===== src/rtl/decoder_pkg.sv =====
// decoder_pkg: shared types, widths and the code-to-line helper for decoder_2_to_4_sequenced
package decoder_pkg;
  typedef enum logic {IDLE, DRIVE} state_t;
  localparam int CODE_W = 2;
  localparam int LINES_W = 4;
  localparam int FIFO_DEPTH = 2;
  localparam int HOLD_W = 4;
  function automatic logic [LINES_W-1:0] code_to_onehot(input logic [CODE_W-1:0] code);
    return LINES_W'(1) << code;
  endfunction
endpackage


===== src/rtl/decoder_2_to_4_sequenced_code_fifo_2.sv =====
// code_fifo_2: 2-entry synchronous FIFO of codes with first-word-out head
module code_fifo_2
  import decoder_pkg::*;
(
  input  logic              clk,
  input  logic              rst,
  input  logic              i_push,
  input  logic              i_pop,
  input  logic [CODE_W-1:0] i_data,
  output logic [CODE_W-1:0] o_head,
  output logic [1:0]        o_count
);
  logic [CODE_W-1:0] r_mem [FIFO_DEPTH];
  logic [1:0]        r_count;
  logic [1:0]        w_idx;
  logic              w_push;
  logic              w_pop;
  assign w_push = i_push && r_count != 2'd2;
  assign w_pop = i_pop && r_count != 2'd0;
  // a same-edge pop shifts the queue down, so the push lands one slot lower
  assign w_idx = r_count - {1'b0, w_pop};
  assign o_head = r_mem[0];
  assign o_count = r_count;
  always_ff @(posedge clk) begin
    if (rst) begin
      r_count <= 2'd0;
      r_mem[0] <= '0;
      r_mem[1] <= '0;
    end else begin
      r_count <= r_count + {1'b0, w_push} - {1'b0, w_pop};
      if (w_pop) r_mem[0] <= r_mem[1];
      if (w_push) r_mem[w_idx[0]] <= i_data;
    end
  end
endmodule


===== src/rtl/decoder_2_to_4_sequenced.sv =====
// decoder_2_to_4_sequenced: buffered 2-to-4 decoder driving timed one-hot strobes.
// Define DECODER_2_TO_4_ACTIVE_LOW_EN for one-cold out_lines (idle 1111).
module decoder_2_to_4_sequenced
  import decoder_pkg::*;
#(
  parameter int HOLD_CYCLES = 4
) (
  input  logic               clk,
  input  logic               rst,
  input  logic [CODE_W-1:0]  in_lines,
  input  logic               in_valid,
  output logic               in_ready,
  output logic [LINES_W-1:0] out_lines,
  output logic               out_active
);
`ifdef DECODER_2_TO_4_ACTIVE_LOW_EN
  localparam logic [LINES_W-1:0] LINE_XOR = '1;
`else
  localparam logic [LINES_W-1:0] LINE_XOR = '0;
`endif
  state_t              r_state, w_next;
  logic [HOLD_W-1:0]   r_cnt;
  logic [LINES_W-1:0]  r_lines;
  logic [CODE_W-1:0]   w_head, w_code;
  logic [1:0]          w_count;
  logic                w_slot, w_xfer, w_pop, w_bypass, w_push, w_load;
  code_fifo_2 u_fifo (
    .clk     (clk),
    .rst     (rst),
    .i_push  (w_push),
    .i_pop   (w_pop),
    .i_data  (in_lines),
    .o_head  (w_head),
    .o_count (w_count)
  );
  assign in_ready = w_count != 2'd2;
  assign out_lines = r_lines;
  assign out_active = r_state == DRIVE;
  // w_slot marks an edge where a new strobe may start: idle, or the last hold cycle
  always_comb begin
    w_slot = r_state == IDLE || r_cnt == '0;
    w_xfer = in_valid && in_ready;
    w_pop = w_slot && w_count != 2'd0;
    w_bypass = w_slot && w_count == 2'd0 && w_xfer;
    w_push = w_xfer && !w_bypass;
    w_load = w_pop || w_bypass;
    w_code = w_pop ? w_head : in_lines;
    w_next = w_load ? DRIVE : (w_slot ? IDLE : r_state);
  end
  always_ff @(posedge clk) begin
    if (rst) r_state <= IDLE;
    else r_state <= w_next;
  end
  always_ff @(posedge clk) begin
    if (rst) begin
      r_cnt <= '0;
      r_lines <= LINE_XOR;
    end else if (w_load) begin
      r_cnt <= HOLD_W'(HOLD_CYCLES - 1);
      r_lines <= code_to_onehot(w_code) ^ LINE_XOR;
    end else if (w_slot) begin
      r_cnt <= '0;
      r_lines <= LINE_XOR;
    end else begin
      r_cnt <= r_cnt - HOLD_W'(1);
    end
  end
endmodule


===== config.mk =====
export PLATFORM = asap7
export DESIGN_NAME = decoder_2_to_4_sequenced
export DESIGN_NICKNAME = d
export VERILOG_FILES = /design/src/rtl/decoder_pkg.sv /design/src/rtl/decoder_2_to_4_sequenced_code_fifo_2.sv /design/src/rtl/decoder_2_to_4_sequenced.sv
export SDC_FILE = /design/constraint.sdc
export NUM_CORES = 1
export LEC_CHECK = 0
export BUFFER_PORTS_ARGS = -buffer_cell BUFx2_ASAP7_75t_R
export CELL_PAD_IN_SITES_DETAIL_PLACEMENT = 0
export CELL_PAD_IN_SITES_GLOBAL_PLACEMENT = 1
export CORE_MARGIN = 1
export CORE_UTILIZATION = 44
export CORNER = WC
export CTS_CLUSTER_DIAMETER = 20
export DETAILED_ROUTE_END_ITERATION = 16
export GPL_TIMING_DRIVEN = 0
export HOLD_SLACK_MARGIN = 15.0
export PLACE_DENSITY = 0.81
export SETUP_SLACK_MARGIN = 50.0
export SLEW_MARGIN = 10
export SYNTH_ARGS = -nofsm -noshare
export SYNTH_HDL_FRONTEND = slang
export SYNTH_SLANG_ARGS = --single-unit

===== constraint.sdc =====
# times in ps, capacitances in fF
create_clock -name clk -period 380 [get_ports clk]
set_input_delay 57 -clock clk [delete_from_list [all_inputs] [get_ports clk]]
set_output_delay 57 -clock clk [all_outputs]
set_load 5 [all_outputs]

* Word level (Yosys, flattened, before mapping)
Memory sizes are Yosys's and may differ from the RTL's. Cells that the tools add are included.
Operators by class: muxes and demuxes 19, shift operators 1, reductions and logical operators 16, $add $sub $neg 4, bitwise gates (word level) 2, equal/unequal tests 1
Operators by type and width (count):
- $mux 1 | 12
- $mux 2 | 5
- $mux 4 | 2
- $logic_and 1x1->1 | 7
- $logic_not 4->1 | 1
- $reduce_bool 2->1 | 2
- $shl 1x2->4 const A | 1
- $sub 4x1->4 const B | 1
- $reduce_or 3->1 | 1
- $add 2x1->2 | 1
- $logic_not 2->1 | 1
- $logic_or 1x1->1 | 2
- $ne 2x2->1 const B | 1
- $reduce_or 2->1 | 1
- $sub 2x1->2 | 1
- $logic_not 1->1 | 1
- $not 1->1 | 1
- $or 1x1->1 | 1
- $sub 1x1->1 | 1
Word-level totals: memories 1, memory bits (writable) 4, output and inout bits 6, register bits 11, input port bits 5, logic and storage cells 49
Memory list:
- u_fifo.r_mem | depth 2, width 2, rd ports 2, clocked after Yosys merged registers in 0, write ports 2, line decoder_2_to_4_sequenced_code_fifo_2.sv:13 | logic [CODE_W-1:0] r_mem [FIFO_DEPTH];

* Depth between registers and ports, before layout
Gate-level depths: netlist of the first run.
depth after elaboration 12, depth in mapped cells 6, gate-level depth less buffers 5

* Modules after synthesis
A second synthesis of the first run with hierarchy kept.
Second synthesis, totals: cell total of the unflattened synthesis 101, area total of the unflattened synthesis 12.480 sq um
By module, submodules not included:
- decoder_2_to_4_sequenced | sequential area each 2.624 sq um, instances 1, cells each 56, area an instance 6.984 sq um
- code_fifo_2 | sequential area each 1.750 sq um, instances 1, cells each 45, area an instance 5.497 sq um

* Worst setup path after synthesis of the first run
No wires, ideal clock.
path kind reg2reg, from register r_cnt[0], to memory u_fifo.r_mem[1][0], arrival 331.5 ps, stages on the path, launching flop included 7, period minus slack after synthesis 358.4 ps, library setup time 26.9 ps, slack 21.6 ps, cells stage by stage DFFHQNx1 AND4x2 OR2x2 OR3x2 NAND2x1 OA211x2 BUFx6f
RTL lines:
- start: declaration | line decoder_2_to_4_sequenced.sv:22 | logic [HOLD_W-1:0] r_cnt;
- start signal: assignment | line decoder_2_to_4_sequenced.sv:59 | r_cnt <= HOLD_W'(HOLD_CYCLES - 1);
- start signal: assignment | line decoder_2_to_4_sequenced.sv:65 | r_cnt <= r_cnt - HOLD_W'(1);
- end: declaration | line decoder_2_to_4_sequenced_code_fifo_2.sv:13

==> run summary, run 1 <==
Clock Path Buffers: 2
Initial Util: 0.464
Placed Area: 13.0 um^2
Iteration-0 DRC Markers: 26
top-level port count: 11
most frequent cells in the layout: BUFx2, DFFHQNx1, INVx1
nets: 119
worst-skew pair later-pin latency: 63 ps
Finish-stage setup viols: 0
post-synthesis sequential area ratio: 0.386
Remaining DRCs: 0
share of cells above drive strength 1: 0.478
post-DP HPWL: 127 um
H-tree levels: 1
reg2reg setup slack: 33 ps
peak supply drop: 2.60 mV
Ys Warns: 1
RSZ-0062 raised after global routing: yes
Detailed Route WL: 182 um
Hold Path End: u_fifo.o_count[1]$_SDFF_PP0_
Routed Antenna Nets: 0
pre-CTS WS: 8.57 ps
first-pass GRT wire length: 318 um
hold wc startpoint: rst
Final Max Tran Viols: 0
Critical Path Start Type: register
Site Rows: 18
clock root buffer: BUFx2
PortBufs: 9
Tmin final: 347 ps
Synth Instances: 86
Crit. End Element: register
Total Routing Usage GR: 0.0493
DIE HEIGHT: 7.07 um
total core area: 24.4 um^2
power per cell area: 5810 mW/mm^2
worst path arrival time: 394 ps
via/cell ratio: 5.48
WHS Path Cells: 3
required time of the worst setup path: 427 ps
crit path kind: reg2reg
commonest non-fill, non-tap cell in the layout: BUFx2
synthesis-stage register bit count: 15
Hold/Removal Path Class: in2reg
CTS tree: built
Ant. Diodes: 0
synth unique cells: 23
Leak: 0.186 uW
Max-slew headroom: 0.745
TritonCTS Buffers: 3
reg2reg start: r_cnt[3]$_SDFF_PP0_
syn_area_per_cell: 0.132 um^2
Final Wtd Congestion: 0.458
Mapped Nets: 91
CTS sink cnt: 15
via count of the first global-routing pass: 738
gr ovfl total: 0
PnR worst setup slack: 32.7 ps
status: finished clean
max frequency: 2880 MHz
Layout Area Growth over Synthesis: 28.1%
setup TNS: 0 ps
largest net degree at the start of global routing: 10
Syn Std Cell Area: 11.3 um^2
Initial DRT Pass Iterations: 2
clock slew at reported path FFs: 41 ps
clock skew: 4.26 ps
via count: 816
WL per Instance: 1.22 um
Finished Cell Area: 14.5 um^2
Reg-to-Reg End: u_fifo.r_mem[1][1]$_SDFFCE_PN0P_
fin crit share: 0.914
Reg2Reg Depth: 6
Max Cap Viol: 0
die area: 50.0 um^2
Final Hold Vio Count: 0
Crit Path Max Fanout: 4
Die Wd: 7.07 um
Worst Tran Pin Value: 81.7 ps
==> kinds of logic (layout without fill, tap and decap cells) <==
group,count (synthesis),in the layout,synth area share
AO/OA/AOI/OAI,27,27,0.287
flip-flops,15,15,0.386
buffers and inverters,17,44,0.0952
XOR/XNOR,2,2,0.0283
AND/OR/NAND/NOR,25,25,0.203
==> state kept, by name, summed over array words and instances, names as in the netlist <==
signal and count:
out_lines 4, r_cnt 4, u_fifo.r_mem 4, u_fifo.o_count 2
out_active 1
==> where the power goes <==
part,switching (uW),internal [uW],leakage [uW]
clock,11.4,8.32,0.00377
combinational,11.8,11.1,0.143
sequential,1.45,40.0,0.0397
total,24.7,59.4,0.186
==> worst max path at each step <==
stage | startpoint | end | cells past startpoint
3_3_place_gp | r_cnt[0]$_SDFF_PP0_ | u_fifo.r_mem[0][0]$_DFFE_PP_ | 5
4_1_cts | r_cnt[2]$_SDFF_PP0_ | u_fifo.r_mem[1][0]$_SDFFCE_PN0P_ | 6
5_1_grt | r_cnt[3]$_SDFF_PP0_ | u_fifo.r_mem[1][1]$_SDFFCE_PN0P_ | 6
2_1_floorplan | r_cnt[0]$_SDFF_PP0_ | u_fifo.r_mem[1][0]$_SDFFCE_PN0P_ | 6
6_report | r_cnt[3]$_SDFF_PP0_ | u_fifo.r_mem[1][1]$_SDFFCE_PN0P_ | 6
3_5_place_dp | r_cnt[0]$_SDFF_PP0_ | u_fifo.r_mem[0][1]$_DFFE_PP_ | 5
==> final cells by class <==
| type | count | area, um^2 |
|---|---|---|
| clock buffers | 4 | 0.292 |
| well taps | 36 | 1.05 |
| plain buffers | 6 | 0.612 |
| fillers | 132 | 9.90 |
| inverters | 11 | 0.481 |
| repair buffers | 23 | 1.71 |
| flip-flops and latches | 15 | 4.37 |
| multi-input cells | 54 | 5.99 |
==> stage by stage <==
step                      utilization  instances  hold WS (ps)  power [uW]
after global routing            0.594        149          34.5        87.0
after global placement          0.534        131          76.5        62.9
after CTS                       0.583        146          35.2        83.6
final                           0.594        149          35.7        84.2
after detailed placement        0.534        131          77.4        63.0
after floorplan                     -         86          48.3        59.9
==> timing repair <==
action,in CTS,in global routing
endpoints found under the hold margin,1,0
setup endpoints to repair,13,7
gates resized for setup,2,1
setup buffers,10,3
hold buffers,1,0
pin swaps,4,4
==> layer usage <==
metal / vias up / share of wire / track usage / wire length, um
M1: 349 / - / - / -
M2: 433 / 0.42 / 0.109 / 77
M3: 28 / 0.46 / 0.0899 / 83
M4: 6 / 0.066 / 0.0175 / 12
M5: 0 / 0.044 / 0.0265 / 8
M6: 0 / 0 / 0 / 0
M7: - / 0 / 0 / 0
==> synth_stat cells <==
| master | instances | share of area |
|---|---|---|
| OA211x2 | 5 | 0.051 |
| INVx1 | 11 | 0.042 |
| OAI22x1 | 4 | 0.051 |
| NAND2x1 | 5 | 0.039 |
| AND2x2 | 2 | 0.015 |
| DFFHQNx1 | 15 | 0.39 |
| AND4x1 | 1 | 0.0090 |
| OAI21x1 | 2 | 0.021 |
| BUFx2 | 3 | 0.019 |
| OR2x2 | 2 | 0.015 |
| AND2x4 | 1 | 0.013 |
| OR3x2 | 1 | 0.0090 |
| OR3x1 | 7 | 0.054 |
| AND3x1 | 4 | 0.031 |
| AOI211x1 | 3 | 0.046 |
| AND4x2 | 1 | 0.010 |
| NOR2x1 | 1 | 0.0077 |
| AO21x1 | 4 | 0.031 |
| BUFx3 | 1 | 0.0077 |
| AOI21x1 | 4 | 0.041 |
| OA21x2 | 5 | 0.045 |
| XNOR2x2 | 2 | 0.028 |
| BUFx6f | 2 | 0.026 |
==> worst max-delay path, cell delays in order (launching register included) <==
cell and delay (ps):
DFFHQNx1 90, AND4x2 46, OR2x2 46, OR3x2 62
NAND2x1 19, OA211x2 44, BUFx6f 24
(Power assumes the default switching activity.)
==> run 2: changes to the inputs <==
ABC_AREA = 1   (was default)
PLACE_DENSITY = 0.82   (was 0.81)
==> run 2 against run 1 <==
  * Final area up 10%
  * Via count up 1.7%
  * Clock-buffer cell count unchanged
  * Clock power about the same
  * Sequential power about the same
  * Critical path type unchanged
==> run summary, run 2 <==
Ant. Diodes: 0
Worst path most repeated cell: OAI21x1
post-synth top area share: 0.359
main flop type after synthesis: DFFHQNx1
power per cell area: 5270 mW/mm^2
Commonest cells post-synth: INVx1, DFFHQNx1, NAND2x1
Leak: 0.204 uW
post-DP HPWL: 134 um
syn_area_per_cell: 0.119 um^2
CP delay by family, top: simple AND/OR/NAND/NOR gates
fin crit share: 0.922
Finish-stage setup viols: 0
Tmin final: 350 ps
critical path cell sequence: NAND2x1 > OAI21x1 > BUFx6f > NAND2x2 > NOR2x1 > OR3x1 > OAI21x1
via count: 830
CTS tree: built
clock root buffer: BUFx2
gr ovfl total: 0
async set-reset flop share out of synthesis: 0
Routed Antenna Nets: 0
required time of the worst setup path: 422 ps
Hold/Removal Path Class: in2reg
placed insts: 150
Syn Std Cell Area: 12.2 um^2
Critical-path top delay cell: DFFHQNx1
DIE HEIGHT: 7.26 um
Synth area leader: DFFHQNx1
Worst Tran Pin Value: 83.1 ps
largest net degree at the start of global routing: 9
via/cell ratio: 4.80
Critical Path Start Type: register
H-tree levels: 1
WP buf/inv: 1
nets: 141
Finished Cell Area: 16.0 um^2
via count of the first global-routing pass: 887
Routed M2 length: 69 um
M4 wire length: 15 um
RSZ-0062 raised after global routing: yes
Mapped Nets: 107
Detailed Route WL: 171 um
post-synthesis sequential area ratio: 0.359
Final Hold Vio Count: 0
Max Cap Viol: 0
PortBufs: 10
top-level port count: 11
clock slew at reported path FFs: 42 ps
TritonCTS Buffers: 3
total core area: 26.6 um^2
Iteration-0 DRC Markers: 10
Ys Warns: 1
share of cells above drive strength 1: 0.430
synthesis-stage register bit count: 15
Site Rows: 19
first-pass GRT wire length: 322 um
hold_ws: 30.9 ps
M3 routed WL: 81 um
Total Routing Usage GR: 0.0478
Initial Util: 0.458
top-count cell post-synth: INVx1
top layer in use: M5
Max-slew headroom: 0.740
Final Max Tran Viols: 0
peak supply drop: 2.06 mV
commonest non-fill, non-tap cell in the layout: BUFx2
top post-synthesis cells by area: DFFHQNx1, NAND2x1, OAI21x1
die area: 52.7 um^2
crit path kind: reg2reg
max frequency: 2850 MHz
Synth Instances: 102
Clock Path Buffers: 2
final core utilization: 0.603
Crit. End Element: register
crit-path max cell delay: 92 ps
CTS sink cnt: 15
synth unique cells: 17
most frequent cells in the layout: BUFx2, INVx1, NAND2x1, DFFHQNx1
Crit Path Max Fanout: 6
Design Power: 84.5 uW
Final Non-Filler Cells: 173
Die Wd: 7.26 um
Layout Area Growth over Synthesis: 31.6%
Initial DRT Pass Iterations: 2
Post-CTS Hold Buffers: 0
clock skew: 4.51 ps
worst path arrival time: 392 ps
Remaining DRCs: 0
status: finished clean
WL per Instance: 0.988 um
worst-skew pair later-pin latency: 63 ps
Placed Area: 14.1 um^2
Final Wtd Congestion: 0.470
==> run 2: area by class of cell <==
cell class	count	area [um^2]
Timing Repair Buffer	29	2.26
Multi-Input combinational cell	65	6.90
Inverter	20	0.919
Sequential cell	15	4.37
Clock buffer	4	0.292
Tap cell	38	1.11
Fill cell	154	10.6
Buffer	2	0.175
==> run 2: through the flow <==
step | TNS [ps] | setup slack [ps]
final | 0 | 29.6
after CTS | 0 | 30.7
after detailed placement | -222 | -34.0
after global routing | 0 | 11.5
after global placement | -181 | -30.1
after floorplan | -17.5 | -5.30
==> run 2: per-layer routing <==
| metal | global-route usage | vias up |
|---|---|---|
| M1 | - | 381 |
| M2 | 0.0989 | 421 |
| M3 | 0.0937 | 21 |
| M4 | 0.0244 | 7 |
| M5 | 0.0174 | 0 |
| M6 | 0 | 0 |
| M7 | 0 | - |
==> run 2: kinds of logic (layout without fill, tap and decap cells) <==
logic type | after synthesis | after routing | synth area share
DFF | 15 | 15 | 0.359
buffers and inverters | 22 | 55 | 0.0886
AOI/OAI and AO/OA | 25 | 25 | 0.237
and+or+nand+nor | 39 | 39 | 0.302
xor gates and xnor gates | 1 | 1 | 0.0132
==> run 2: final timing paths <==
check	startpoint	endpoint	slack (ps)	cells after the start
max	r_cnt[3]$_SDFF_PP0_	out_lines[1]$_SDFFE_PP0P_	30	7
min	in_lines[1]	u_fifo.r_mem[1][1]$_SDFFCE_PN0P_	31	2
max reg2reg	r_cnt[3]$_SDFF_PP0_	out_lines[1]$_SDFFE_PP0P_	30	7
min reg2reg	out_lines[2]$_SDFFE_PP0P_	out_lines[2]$_SDFFE_PP0P_	99	3
==> run 2: worst register-to-register path, stage delays in order, from the launching register on <==
cell	delay (ps)
DFFHQNx1	92
NAND2x1	35
OAI21x1	31
BUFx6f	37
NAND2x2	32
NOR2x1	28
OR3x1	54
OAI21x1	21
==> run 2: power by group <==
group | switching, uW | internal (uW)
clock | 11.5 | 8.32
sequential | 1.74 | 39.9
combinational | 12.2 | 10.7
==> run 2: timing repair <==
action                                  CTS  global route
resized for setup                         2             1
endpoints found under the setup margin   16            14
pin swaps                                11             8
setup buffers                            14             5
hold endpoints to repair                  0             0
